`src/rtl/pc_mux_pkg.sv`:
```
// Shared types and constants for the fetch-stage next-PC selector.
// Used by pc_source_mux and pc_prio_enc.
package pc_mux_pkg;

    localparam int SEL_INC     = 0;
    localparam int DEFAULT_INC = 4;
    localparam int MAX_PC_W    = 64;
    localparam int MAX_IDX_W   = 8;

    function automatic int sel_width(input int num_src);
        return (num_src < 1) ? 1 : $clog2(num_src + 1);
    endfunction

    // Single-entry holding slot for a redirect seen while fetch is stalled.
    typedef struct packed {
        logic                 valid;
        logic [MAX_IDX_W-1:0] idx;
        logic [MAX_PC_W-1:0]  target;
    } pend_slot_t;

endpackage

```
`src/rtl/pc_prio_enc.sv`:
```
// Priority encoder over redirect requests: the highest set index wins.
module pc_prio_enc #(
    parameter int NUM_SRC = 3,
    parameter int IDX_W   = 2
) (
    input  logic [NUM_SRC-1:0] req,
    output logic               found,
    output logic [IDX_W-1:0]   idx
);

    always_comb begin
        found = 1'b0;
        idx   = '0;
        for (int k = 0; k < NUM_SRC; k++) begin
            if (req[k]) begin
                found = 1'b1;
                idx   = IDX_W'(k);
            end
        end
    end

endmodule

```
`src/rtl/pc_source_mux.sv`:
```
// Registered next-PC selector: increment, prioritised redirects, stall hold with one pending slot.
// Optional PC_SOURCE_MUX_ALIGN_CHECK_EN forces target bits [1:0] to zero and flags align_err.
module pc_source_mux
    import pc_mux_pkg::*;
#(
    parameter int               WIDTH        = 32,
    parameter int               NUM_SRC      = 3,
    parameter int               INC          = DEFAULT_INC,
    parameter logic [WIDTH-1:0] RESET_VECTOR = '0
) (
    input  logic                          clk,
    input  logic                          rst,
    input  logic                          stall,
    input  logic [NUM_SRC-1:0]            src_valid,
    input  logic [NUM_SRC*WIDTH-1:0]      src_data,
    output logic [WIDTH-1:0]              pc_out,
    output logic                          pc_valid,
    output logic [sel_width(NUM_SRC)-1:0] sel_out,
    output logic                          redirect_pending
`ifdef PC_SOURCE_MUX_ALIGN_CHECK_EN
    ,
    output logic                          align_err
`endif
);

    localparam int SEL_W = sel_width(NUM_SRC);

    logic             live_found;
    logic [SEL_W-1:0] live_idx;
    logic [WIDTH-1:0] live_target;
    pend_slot_t       slot_p0;
    logic [SEL_W-1:0] slot_idx;
    logic [WIDTH-1:0] slot_target;
    logic             take_live;
    logic             win_found;
    logic [SEL_W-1:0] win_idx;
    logic [WIDTH-1:0] win_target;

    function automatic logic [WIDTH-1:0] align_target(input logic [WIDTH-1:0] t);
`ifdef PC_SOURCE_MUX_ALIGN_CHECK_EN
        return {t[WIDTH-1:2], 2'b00};
`else
        return t;
`endif
    endfunction

    pc_prio_enc #(
        .NUM_SRC(NUM_SRC),
        .IDX_W  (SEL_W)
    ) u_prio (
        .req  (src_valid),
        .found(live_found),
        .idx  (live_idx)
    );

    // Live request beats the slot only when its index is at least the slot's.
    always_comb begin
        live_target = src_data[int'(live_idx)*WIDTH +: WIDTH];
        slot_idx    = SEL_W'(slot_p0.idx);
        slot_target = WIDTH'(slot_p0.target);
        take_live   = live_found && (!slot_p0.valid || (live_idx >= slot_idx));
        win_found   = live_found || slot_p0.valid;
        win_idx     = take_live ? live_idx : slot_idx;
        win_target  = take_live ? live_target : slot_target;
    end

    assign redirect_pending = slot_p0.valid;

    // Stage p0 -> pc_out / slot
    always_ff @(posedge clk) begin
        if (rst) begin
            pc_out        <= RESET_VECTOR;
            pc_valid      <= 1'b0;
            sel_out       <= SEL_W'(SEL_INC);
            slot_p0.valid <= 1'b0;
`ifdef PC_SOURCE_MUX_ALIGN_CHECK_EN
            align_err     <= 1'b0;
`endif
        end else begin
            pc_valid  <= 1'b1;
`ifdef PC_SOURCE_MUX_ALIGN_CHECK_EN
            align_err <= 1'b0;
`endif
            if (stall) begin
                if (take_live) begin
                    slot_p0.valid  <= 1'b1;
                    slot_p0.idx    <= MAX_IDX_W'(live_idx);
                    slot_p0.target <= MAX_PC_W'(live_target);
                end
            end else begin
                slot_p0.valid <= 1'b0;
                if (win_found) begin
                    pc_out    <= align_target(win_target);
                    sel_out   <= win_idx + SEL_W'(1);
`ifdef PC_SOURCE_MUX_ALIGN_CHECK_EN
                    align_err <= |win_target[1:0];
`endif
                end else begin
                    pc_out  <= pc_out + WIDTH'(INC);
                    sel_out <= SEL_W'(SEL_INC);
                end
            end
        end
    end

endmodule
```
`config.mk`:
```
export PLATFORM = asap7
export DESIGN_NAME = pc_source_mux
export DESIGN_NICKNAME = d
export VERILOG_FILES = /design/src/rtl/pc_mux_pkg.sv /design/src/rtl/pc_prio_enc.sv /design/src/rtl/pc_source_mux.sv
export SDC_FILE = /design/constraint.sdc
export NUM_CORES = 1
export LEC_CHECK = 0
export ABC_AREA = 1
export BUFFER_PORTS_ARGS = -buffer_cell BUFx2_ASAP7_75t_R
export CAP_MARGIN = 5
export CORE_ASPECT_RATIO = 1.1
export CORE_MARGIN = 0.5
export CORE_UTILIZATION = 34
export CORNER = WC
export CTS_BUF_LIST = BUFx16f_ASAP7_75t_R
export CTS_CLUSTER_SIZE = 14
export DETAILED_ROUTE_END_ITERATION = 8
export PLACE_DENSITY = 0.6
export SLEW_MARGIN = 0
export SYNTH_ARGS = -nofsm -noshare
export SYNTH_HDL_FRONTEND = slang
export SYNTH_HIERARCHICAL = 1
export SYNTH_MINIMUM_KEEP_SIZE = 0
export SYNTH_SLANG_ARGS = --single-unit
```
`constraint.sdc`:
```
# times in ps, capacitances in fF
create_clock -name clk -period 990 [get_ports clk]
set_input_delay 49.5 -clock clk [delete_from_list [all_inputs] [get_ports clk]]
set_output_delay 49.5 -clock clk [all_outputs]
set_load 1 [all_outputs]
```
* Word level (Yosys, flattened, before mapping) *
Cells that the tools add are included.

word-level totals
  bits in registers = 70
  input port bits = 102

cells by class
  add/sub/neg operators = 2
  $lt $le $gt $ge = 1
  shift-type cells = 1
  muxes and demuxes = 10
  bitwise operators = 2
  reductions and logical operators = 6

operator list
  kind                     count
  $shiftx A96 B8 Y32       1
  $mux W32                 2
  $add A32 B3 Y32 const B  1
  $mux W2                  3
  $mux W1                  5
  $reduce_and A3 Y1        1
  $add A2 B1 Y2 const B    1
  $ge A2 B2 Y1             1
  $logic_or A1 B1 Y1       2
  $not A1 Y1               2
  $reduce_or A2 Y1         1
  $logic_and A1 B1 Y1      1
  $logic_not A1 Y1         1

* Logic depth before layout (Yosys ltp) *
Gate-level depths: netlist of the first run.

  word-level depth = 8
  mapped depth = 11

* Cells and area by module *
The synthesis of the first run kept the hierarchy.

by module, submodules not included
  module         instances  cells each  area an instance (um2)  sequential area each (um2)
  pc_source_mux  1          725         79.155                  20.412
  pc_prio_enc    1          5           0.510                   0.000

* Worst setup path before layout of the first run *
No wires, ideal clock.

  path type = flip-flop to flip-flop
  start point = reg slot_p0 (netlist bit redirect_pending)
  end point = reg slot_p0[0] in the netlist's numbering
  library setup time = 28.2 ps
  arrival time = 394.8 ps
  data required time = 961.8 ps
  slack = 567.0 ps
  stages on the path, launching flop included = 10
  buffers on the path = 4
  clock period less this slack = 423.0 ps
  cell sequence = DFFHQNx1 > BUFx3 > AOI21x1 > INVx1 > OAI21x1 > OR3x1 > BUFx3 > BUFx4f > BUFx3 > OA21x2

between the ends
  word-level cells in the longest chain between the ends = 4

ends and longest elaborated chain
  item                                line                 RTL
  start, declared                     pc_source_mux.sv:31  pend_slot_t slot_p0;
  $logic_not A1 Y1                    pc_source_mux.sv:61  take_live = live_found && (!slot_p0.valid || (live_idx >= slot_idx));
  $logic_or A1 B1 Y1                  pc_source_mux.sv:61
  $logic_and A1 B1 Y1                 pc_source_mux.sv:61
  $reduce_and A3 Y1 (no source line)  --

Every way passes these cells.
A chain may end at the register's enable or synchronous reset.

* Worst setup path after layout of the first run *
  start point = reg slot_p0 (netlist bit redirect_pending)
  end point = reg pc_out[24]

between the ends
  word-level cells in the longest chain between the ends = 5

ends and longest elaborated chain
  item                  line                 RTL
  $logic_not A1 Y1      pc_source_mux.sv:61
  $logic_or A1 B1 Y1    pc_source_mux.sv:61
  $logic_and A1 B1 Y1   pc_source_mux.sv:61
  $mux W32              pc_source_mux.sv:64  win_target = take_live ? live_target : slot_target;
  $mux W32 *            pc_source_mux.sv:92  if (win_found) begin
  end signal, assigned  pc_source_mux.sv:93  pc_out <= align_target(win_target);
  end signal, assigned  pc_source_mux.sv:99  pc_out <= pc_out + WIDTH'(INC);
  end, declared         pc_source_mux.sv:16  output logic [WIDTH-1:0] pc_out,

Mark *: on every way between the ends. The rest lies on a longest branch, timed or not.

==> results.md, run 1 <==
* Status: completed
* CP max FO at 24
* Max VDD drop at 0.896 mV
* Final Max Slew Viols at 0
* Initial Utilization at 34.4%
* Clock network power share at 34.6%
* Comb pwr share at 27.4%
* Share of cells above drive strength 1 at 35.9%
* Gates resized, CTS repair at 0
* Simple-gate share of the synthesized area at 27.9%
* Psw at 0.0000679 W
* Mapped Nets at 832
* First-pass GRT wire length at 3.00 mm
* Pre-antenna DRT Iters at 3
* Io pins at 138
* DR DRC count at 0
* Clock Pin Slew Worst Setup and Hold Paths at 15 ps
* CP arrival at 657 ps
* Die Y at 17.1 um
* Synth-to-layout area growth at 17.8%
* Final #Nets at 947
* CP bufs+invs at 3
* Setup TNS at 0 ps
* CP delay by family, top: buffers and inverters
* Inserted Clock Buffers at 9
* Overall Global Routing Usage at 8.98%
* Worst Setup SP: redirect_pending
* Synth Warn # at 33
* P_int at 0.000159 W
* Post-synthesis cell area at 79.7 um2
* Std-Cell Rows at 59
* DR vias at 6291
* Worst Hold Class: primary input to flop
* Final ANT Viol Nets at 0
* Cell Chain, Critical Path: INVx1 > NOR2x1 > BUFx2 > INVx1 > AOI21x1 > NAND2x1 > AOI21x1
* Cell count after synthesis at 730
* Overflow left after global routing at 0
* Area share of fa/ha/maj cells after synthesis at 0%
* Cells after DPL at 952
* Post-DP HPWL at 1.54 mm
* Reg2reg path depth at 7
* Cell variety after synth at 25
* Non-filler cells, final at 968
* Htree depth at 3
* CP endpoint: pc_out[24]
* Wirelength per Cell at 2.00 um
* Register bit total from synthesis at 70
* Tot Pwr at 0.000228 W
* Slew margin rel. at 19.0%
* Switching Share at 29.8%
* Avg Cell Area, Syn at 0.109 um2
* Xor and xnor area share after synthesis at 0.805%
* CTS tree: done
* CORE AREA at 231 um2
* Clk root buf: BUFx16f
* RSZ-0062 raised after global routing: false
* CTS Hold Bufs at 0
* Register area share after synthesis at 25.6%
* Pleak at 1040 nW
* Worst EP required at 1045 ps
* Total wire length at 1.94 mm
* CP Depth at 7
* Largest net degree at the start of global routing at 43
* Die Wd at 15.6 um
* Worst-Skew Late Latency at 68 ps
* Post-CTS setup buffer count at 0
* Slack of the worst reg-to-reg path at 388 ps
* Die area at 266 um2
* Min cycle time layout at 602 ps
* Worst path slowest cell: INVx1
* Max Freq at 1.66 GHz
* Number of inserted diodes at 0
* Final setup skew at 7.83 ps
* Startpoint Class: flop
* Initial DRC count at 95
* Drt via density at 6.50
* Reg2reg end: pc_out[24]
* Critical Setup Path Class: flop to flop
* Vias in the first global route at 5950
* Complex-gate fraction of the synthesized area at 35.4%
* Reg power frac at 38.0%
* Worst slew pin tran at 259 ps
* CP max stage delay at 150 ps
* Total clock sinks at 70
* Critical Path Sink Type: flop
* Final setup violation count at 0
* Main combinational cell family by area after synthesis: compound AO/OA/AOI/OAI gates
* GP Congestion at 0.567
* CTS Buffer Depth at 2
* PortBufs at 137
* Max-cap violations at 0
* Worst r2r src: redirect_pending
* Tcrit/Tclk final at 60.8%
* Final hold vios at 0
* Pwr Density at 2430 nW/um2
## power groups by stage
stage,registers (W),logic [W],clock network [W]
after floorplan,0.0000873,0.0000493,0
after global placement,0.0000882,0.0000628,0
after detailed placement,0.0000881,0.0000629,0
after CTS,0.0000867,0.0000631,0.0000796
after global routing,0.0000873,0.0000664,0.0000818
final,0.0000867,0.0000626,0.0000788
## worst min-delay path by stage
stage | from | endpoint | slack (ps) | cells past startpoint
5_1_grt | rst | pc_out[0] | 34 | 3
6_report | rst | pc_out[0] | 34 | 3
3_5_place_dp | sel_out[0] | sel_out[0] | 84 | 1
2_1_floorplan | rst | pc_out[0] | 63 | 2
3_3_place_gp | sel_out[0] | sel_out[0] | 83 | 1
4_1_cts | rst | pc_out[1] | 33 | 3
## registers in the layout (all words and copies together), names as in the netlist
register / cells
pc_out: 32
pc_valid: 1
redirect_pending: 1
sel_out: 2
slot_idx: 2
slot_p0: 32
## cell families (layout without fill, tap and decap cells)
group                     after synthesis  after routing
AOI/OAI and AO/OA                     257            257
DFF                                    70             70
buffers and inverters                 153            273
and+or+nand+nor                       246            246
xor gates and xnor gates                4              4
## routing by layer
metal | share of wire (%) | track usage, % | vias to the layer above | wire length [um]
M3 | 45 | 17.0 | 329 | 878
M7 | 0 | 0 | - | 0
M5 | 2.7 | 2.08 | 0 | 53
M1 | - | - | 2588 | -
M2 | 44 | 22.3 | 3287 | 856
M6 | 0 | 0 | 0 | 0
M4 | 7.9 | 2.50 | 87 | 153
## cell type report
cell class	instances	area, um2
clock buffers	9	2.89
inverters	109	4.84
multi-input cells	507	51.0
flip-flops and latches	70	20.4
clock inverters	7	0.408
well taps	118	3.44
fillers	1234	138
repair buffers	148	10.8
## metrics by stage
stage	setup WS [ps]	hold WS (ps)	cell area, um2	util, %
floorplan	567	62.7	79.7	-
global placement	373	83.4	90.5	39.1
detailed placement	365	83.9	90.5	39.1
CTS	392	32.6	93.8	40.6
global route	357	33.7	93.8	40.6
finish	388	34.2	93.8	40.6
## cell usage after synthesis
library cell / count / share of area [%]
BUFx3: 8 / 0.88
BUFx4f: 2 / 0.29
AOI21x1: 63 / 9.2
NOR3x1: 1 / 0.20
NAND2x2: 1 / 0.18
AO21x1: 48 / 5.3
OA21x2: 77 / 9.9
INVx1: 107 / 5.9
AND3x1: 7 / 0.77
INVx2: 2 / 0.15
BUFx2: 34 / 3.1
OR3x1: 4 / 0.44
AOI211x1: 1 / 0.22
AOI22x1: 22 / 4.0
OAI21x1: 36 / 5.3
NAND3x1: 7 / 1.4
AO32x1: 9 / 1.3
DFFHQNx1: 70 / 26
NAND2x1: 91 / 10
XOR2x2: 4 / 0.81
OR2x2: 40 / 4.4
OAI22x1: 1 / 0.18
NOR2x2: 1 / 0.18
NOR2x1: 79 / 8.7
AND2x2: 15 / 1.6
## placed cells by master (no fill, tap or decap), drive strengths merged, types with 36 or more instances in the layout
master and count:
AO21 48, AOI21 63, BUF 157, DFFHQN 70, INV 116, NAND2 92, NOR2 80, OA21 77
OAI21 36, OR2 40
## worst register-to-register path, stage delays in order (launching register included)
cell and delay [ps]:
DFFHQNx1 97, INVx1 91, NOR2x1 36, BUFx2 87, INVx1 160, AOI21x1 54
NAND2x1 42, AOI21x1 22
Power figures use the tool's default switching activity.
==> run 2: changes to the inputs <==
--- a/config.mk
+++ b/config.mk
@@ -5,7 +5,7 @@
 export SDC_FILE = /design/constraint.sdc
 export NUM_CORES = 1
 export LEC_CHECK = 0
-export ABC_AREA = 1
+export ABC_AREA = 0
 export BUFFER_PORTS_ARGS = -buffer_cell BUFx2_ASAP7_75t_R
 export CAP_MARGIN = 5
 export CORE_ASPECT_RATIO = 1.1
@@ -15,7 +15,7 @@
 export CTS_BUF_LIST = BUFx16f_ASAP7_75t_R
 export CTS_CLUSTER_SIZE = 14
 export DETAILED_ROUTE_END_ITERATION = 8
-export PLACE_DENSITY = 0.6
+export PLACE_DENSITY = 0.63
 export SLEW_MARGIN = 0
 export SYNTH_ARGS = -nofsm -noshare
 export SYNTH_HDL_FRONTEND = slang
==> constraint.sdc (replaced) <==
# times in ps, capacitances in fF
create_clock -name clk -period 552 [get_ports clk]
set_input_delay 27.6 -clock clk [delete_from_list [all_inputs] [get_ports clk]]
set_output_delay 27.6 -clock clk [all_outputs]
set_load 1 [all_outputs]
==> results.md, run 2 <==
* CTS tree: done
* Register bit total from synthesis at 70 (unchanged)
* Die area at 233 um2 (-12%)
* Setup TNS at 0 ps (unchanged)
* Post-synth top cells: 70 x DFFHQNx1, 60 x NAND2x1, 58 x AO21x1, 57 x BUFx2, 51 x AND2x2
* Commonest cells after routing, fill and taps aside: 160 x BUFx2, 70 x DFFHQNx1, 60 x NAND2x1
* Ys flop type: DFFHQNx1
* Register area share after synthesis at 29.5% (+3.9 points)
* Count leader, synth: DFFHQNx1
* Vias in the first global route at 5531 (-7.0%)
* Post-DP HPWL at 1.30 mm (-15%)
* Initial Utilization at 34.5% (+0.045 points)
* Critical Setup Path Class: flop to flop
* Pwr Density at 4830 nW/um2 (+99%)
* Post-synthesis cell area at 69.1 um2 (-13%)
* First-pass GRT wire length at 2.64 mm (-12%)
* Overall Global Routing Usage at 8.76% (-0.22 points)
* Drt via density at 7.04 (+8.3%)
* Async SR Flop Fraction at 0% (unchanged)
* CP max FO at 7 (-71%)
* Htree depth at 3 (unchanged)
* RSZ-0062 raised after global routing: false
* Slack of the worst reg-to-reg path at 34 ps (-354 ps)
* CP arrival at 572 ps (-85 ps)
* Overflow left after global routing at 0 (unchanged)
* Min cycle time layout at 518 ps (-83.5 ps)
* Pre-antenna DRT Iters at 3 (unchanged)
* DR DRC count at 0 (unchanged)
* Avg Cell Area, Syn at 0.118 um2 (+8.1%)
* Synth-to-layout area growth at 20.8%
* Tcrit/Tclk final at 93.9% (+33 points)
* Clk root buf: BUFx16f
* Worst Hold Class: primary input to flop
* Mapped Nets at 688 (-17%)
* Final #Nets at 806 (-15%)
* Gates resized, CTS repair at 0 (unchanged)
* Die Wd at 14.6 um (-6.4%)
* Status: completed
* Switching Share at 27.0% (-2.7 points)
* Worst EP required at 606 ps (-439 ps)
* Clock network power share at 34.1% (-0.5 points)
* Final hold vios at 0 (unchanged)
* Total clock sinks at 70 (unchanged)
* Final Max Slew Viols at 0 (unchanged)
* Startpoint Class: flop
* Max Freq at 1.93 GHz (+16%)
* Max VDD drop at 1.55 mV (+73%)
* Share of cells above drive strength 1 at 47.0% (+11 points)
* Io pins at 138 (unchanged)
* Wirelength per Cell at 2.02 um (+0.65%)
* Comb pwr share at 25.9% (-1.5 points)
* Final setup skew at 4.78 ps (-3.05 ps)
* Max-cap violations at 0 (unchanged)
* Post-CTS setup buffer count at 0 (unchanged)
* GP Congestion at 0.551 (-2.9%)
* PortBufs at 137 (unchanged)
* Final ANT Viol Nets at 0 (unchanged)
* Cell variety after synth at 28 (+12%)
* Final setup violation count at 0 (unchanged)
* Total wire length at 1.65 mm (-15%)
* Std-Cell Rows at 55 (-6.8%)
* CTS Hold Bufs at 0 (unchanged)
* Slew margin rel. at 50.3% (+31 points)
* Inserted Clock Buffers at 9 (unchanged)
* P_int at 0.000293 W (+84%)
* Largest registers: pc_out x32, slot_p0 x32
* DR vias at 5753 (-8.6%)
* Area leader, netlist: DFFHQNx1
* Cell count after synthesis at 586 (-20%)
* Reg power frac at 40.0% (+2.0 points)
* CTS Buffer Depth at 2 (unchanged)
* Psw at 0.000109 W (+61%)
* Worst-Skew Late Latency at 65 ps (-4 ps)
* Worst slew pin tran at 159 ps (-100 ps)
* Die Y at 16.0 um (-6.5%)
* Synth Warn # at 33 (unchanged)
* Number of inserted diodes at 0 (unchanged)
* Largest cells by area after synthesis: DFFHQNx1 30%, NAND2x1 7.6%, AO21x1 7.3%
* Clock Pin Slew Worst Setup and Hold Paths at 14 ps (about the same)
* Commonest non-fill, non-tap cell in the layout: BUFx2
* Initial DRC count at 136 (+43%)
* Post-synth top area share at 29.5% (+3.9 points)
* Critical Path Sink Type: flop
* Final core utilization at 41.7% (+1.1 points)
* Pleak at 954 nW (-7.9%)
* Largest net degree at the start of global routing at 48 (+12%)
* CORE AREA at 200 um2 (-13%)
-- run 2: changes by cell type after synthesis, sizes merged, moves of 17 or more --
| cell | delta |
|---|---|
| AOI21 | -49 |
| AO22 | +21 |
| AND2 | +36 |
| OA21 | -32 |
| OR2 | -30 |
| OAI21 | -17 |
| NAND2 | -32 |
| OR3 | +19 |
| NOR2 | -76 |
| AOI22 | -17 |
| OA211 | +42 |
| INV | -60 |
-- run 2: kinds of logic after synthesis --
kind of cell              Yosys count  synth area share, %
AOI/OAI and AO/OA                 224                 36.5
xor gates and xnor gates            4                0.928
DFF                                70                 29.5
and+or+nand+nor                   181                 23.8
buffers and inverters             107                 9.24
-- run 2: routing by layer --
layer / part of all wire (%) / wire length, um / global-route usage [%]
M2: 42 / 686 / 21.1
M3: 47 / 778 / 17.2
M4: 7.7 / 127 / 1.92
M5: 3.3 / 55 / 2.35
M6: 0 / 0 / 0
M7: 0 / 0 / 0
-- run 2: cell type report --
class                   count  area [um2]
inverters                  49        2.17
clock buffers               9        2.89
multi-input cells         409        42.3
clock inverters             5       0.262
well taps                 110        3.21
repair buffers            165        12.2
flip-flops and latches     70        20.4
fillers                   992         117
-- run 2: stage by stage --
stage / hold slack, ps / cell area [um2] / worst slack, ps / total power [W] / std cells
2_1_floorplan: 62.1 / 69.1 / 29.5 / 0.000244 / 586
3_3_place_gp: 75.9 / 80.4 / 50.8 / 0.000267 / 803
3_5_place_dp: 76.9 / 80.4 / 42.9 / 0.000268 / 803
4_1_cts: 15.1 / 83.5 / 42.1 / 0.000405 / 817
5_1_grt: 15.8 / 83.5 / 24.9 / 0.000416 / 817
6_report: 15.0 / 83.5 / 33.8 / 0.000403 / 817
-- run 2: worst max-delay path, stage by stage (launching register included) --
cell      delay, ps
DFFHQNx1         91
OR3x1            56
OR5x1           106
BUFx3            54
OR3x1            59
OR4x1            65
AND3x1           29
OA211x2          47
-- run 2: final timing paths --
path / startpoint / cells past startpoint / to
worst max register to register: pc_out[3] / 7 / pc_out[28]
worst min register to register: slot_p0[25] / 1 / slot_p0[25]
worst max-delay path: pc_out[3] / 7 / pc_out[28]
worst min-delay path: rst / 2 / pc_out[30]
-- run 2: power by group through the flow --
| stage | Combinational [W] | Clock, W | Sequential (W) |
|---|---|---|---|
| final | 0.000104 | 0.000137 | 0.000161 |
| after global routing | 0.000110 | 0.000143 | 0.000163 |
| after CTS | 0.000105 | 0.000139 | 0.000162 |
| after detailed placement | 0.000104 | 0 | 0.000164 |
| after global placement | 0.000103 | 0 | 0.000164 |
| after floorplan | 0.0000803 | 0 | 0.000163 |
==> run 3: changes to the inputs <==
--- a/config.mk
+++ b/config.mk
@@ -10,12 +10,12 @@
 export CAP_MARGIN = 5
 export CORE_ASPECT_RATIO = 1.1
 export CORE_MARGIN = 0.5
-export CORE_UTILIZATION = 34
+export CORE_UTILIZATION = 50
 export CORNER = WC
 export CTS_BUF_LIST = BUFx16f_ASAP7_75t_R
 export CTS_CLUSTER_SIZE = 14
 export DETAILED_ROUTE_END_ITERATION = 8
-export PLACE_DENSITY = 0.63
+export PLACE_DENSITY = 0.84
 export SLEW_MARGIN = 0
 export SYNTH_ARGS = -nofsm -noshare
 export SYNTH_HDL_FRONTEND = slang
==> results.md, run 3 (synthesized netlist as in run 2, its figures left out) <==
* Drt via density at 7.30 (+3.7%)
* Htree depth at 3 (unchanged)
* Worst hold path depth at 2 (unchanged)
* Io pins at 138 (unchanged)
* Final setup violation count at 0 (unchanged)
* CP max stage delay at 104 ps (-2 ps)
* P_int at 0.000303 W (+3.4%)
* Final Max Slew Viols at 0 (unchanged)
* Dpl ws at 47.9 ps (+5.00 ps)
* Die Y at 13.3 um (-16%)
* Number of inserted diodes at 0 (unchanged)
* Initial Utilization at 51.1% (+17 points)
* Vias in the first global route at 5524 (-0.13%)
* Initial DRC count at 188 (+38%)
* CP bufs+invs at 1 (unchanged)
* Tot Pwr at 0.000415 W (+3.0%)
* PortBufs at 137 (unchanged)
* Clock Pin Slew Worst Setup and Hold Paths at 15 ps (about the same)
* Largest registers: pc_out x32, slot_p0 x32
* Reg power frac at 39.0% (-1.0 points)
* Pre-antenna DRT Iters at 4 (+1)
* Setup TNS at 0 ps (unchanged)
* CTS Buffer Depth at 2 (unchanged)
* First-pass GRT wire length at 2.45 mm (-7.2%)
* Wirelength per Cell at 1.91 um (-5.2%)
* Critical Setup Path Class: flop to flop
* Slew margin rel. at 39.4% (-11 points)
* Cell Chain, Critical Path: OR3x1 > OR5x1 > BUFx3 > OR5x1 > NAND2x1 > OA211x2 > OA211x2
* Comb pwr share at 24.9% (-1.0 points)
* Max VDD drop at 2.98 mV (+92%)
* Final core utilization at 61.6% (+20 points)
* Final setup skew at 4.67 ps (-0.106 ps)
* CP delay by family, top: simple AND/OR/NAND/NOR gates
* Clk root buf: BUFx16f
* Total wire length at 1.53 mm (-7.3%)
* Slack of the worst reg-to-reg path at 46 ps (+12 ps)
* Std-Cell Rows at 45 (-18%)
* Clock network power share at 36.1% (+2.0 points)
* Max Freq at 1.98 GHz (+2.4%)
* DR DRC count at 0 (unchanged)
* Startpoint Class: flop
* Switching Share at 26.7% (-0.32 points)
* Post-CTS setup buffer count at 0 (unchanged)
* Fill cell count at 676 (-32%)
* Max-cap violations at 0 (unchanged)
* Total clock sinks at 70 (unchanged)
* Final hold vios at 0 (unchanged)
* Worst path slowest cell: OR5x1
* Inserted Clock Buffers at 9 (unchanged)
* CP Depth at 7 (unchanged)
* Min cycle time layout at 506 ps (-12.0 ps)
* CTS tree: done
* Status: completed
* Final ANT Viol Nets at 0 (unchanged)
* Commonest cells after routing, fill and taps aside: 159 x BUFx2, 70 x DFFHQNx1, 60 x NAND2x1
* CORE AREA at 135 um2 (-33%)
* CP arrival at 549 ps (-23 ps)
* Reg2reg path depth at 7 (unchanged)
* Die Wd at 12.2 um (-16%)
* Psw at 0.000111 W (+1.8%)
* Critical Path Sink Type: flop
* Overflow left after global routing at 0 (unchanged)
* Synth-to-layout area growth at 20.5%
* Worst EP required at 595 ps (-11 ps)
* Worst slew pin tran at 194 ps (+34.7 ps)
* Overall Global Routing Usage at 11.5% (+2.7 points)
* Die area at 163 um2 (-30%)
* Worst Hold Class: primary input to flop
* Final #Nets at 806 (unchanged)
* Commonest non-fill, non-tap cell in the layout: BUFx2
* Gates resized, CTS repair at 0 (unchanged)
* CTS Hold Bufs at 0 (unchanged)
* Post-DP HPWL at 1.21 mm (-7.4%)
* GP Congestion at 0.565 (+2.5%)
* Tcrit/Tclk final at 91.7% (-2.2 points)
* Pleak at 958 nW (+0.42%)
* Share of cells above drive strength 1 at 47.0% (about the same)
* DR vias at 5835 (+1.4%)
* CP max FO at 7 (unchanged)
* RSZ-0062 raised after global routing: false
* Setup ws final at 45.8 ps (+12.0 ps)
* Largest net degree at the start of global routing at 32 (-33%)
* Pwr Density at 4990 nW/um2 (+3.3%)
* Worst-Skew Late Latency at 66 ps (about the same)
## run 3: cell types whose count changed in the layout (fill, tap and decap cells not counted)
cell / before / now
BUFx3: 2 / 4
BUFx16f: 9 / 10
BUFx2: 160 / 159
BUFx6f: 2 / 1
INVx1: 49 / 50
INVx2: 5 / 4
INVx3: 0 / 1
## run 3: final timing paths
| path | from | to |
|---|---|---|
| min reg2reg | slot_p0[22] | slot_p0[22] |
| max | pc_out[2] | pc_out[21] |
| max reg2reg | pc_out[2] | pc_out[21] |
| min | rst | pc_out[30] |
## run 3: area by class of cell
| class | count | area, um2 | area share, % |
|---|---|---|---|
| Multi-Input combinational cell | 409 | 42.3 | 50.8 |
| Sequential cell | 70 | 20.4 | 24.5 |
| Timing Repair Buffer | 165 | 12.2 | 14.7 |
| Clock buffer | 10 | 3.21 | 3.85 |
| Tap cell | 90 | 2.62 | 3.15 |
| Inverter | 49 | 2.16 | 2.59 |
| Clock inverter | 6 | 0.335 | 0.403 |
## run 3: power groups by stage
stage / clock [W] / combinational (W) / sequential, W
final: 0.000150 / 0.000104 / 0.000162
after detailed placement: 0 / 0.000103 / 0.000164
after global placement: 0 / 0.000101 / 0.000164
after CTS: 0.000150 / 0.000103 / 0.000162
after floorplan: 0 / 0.0000803 / 0.000163
after global routing: 0.000154 / 0.000109 / 0.000163
## run 3: routing by layer
metal  wire length, um  vias up  global-route usage, %
M7                   0        -                      0
M6                   0        0                      0
M5                  67        4                   4.34
M4                 154       93                   3.17
M3                 744      402                   22.8
M2                 560     3029                   25.8
M1                   -     2307                      -
## run 3: per-stage QoR
stage,instances,hold WS [ps],instance area [um2]
2_1_floorplan,586,62.1,69.1
3_3_place_gp,783,75.7,79.7
3_5_place_dp,783,76.8,79.7
4_1_cts,799,9.96,83.3
5_1_grt,799,12.3,83.3
6_report,799,10.8,83.3
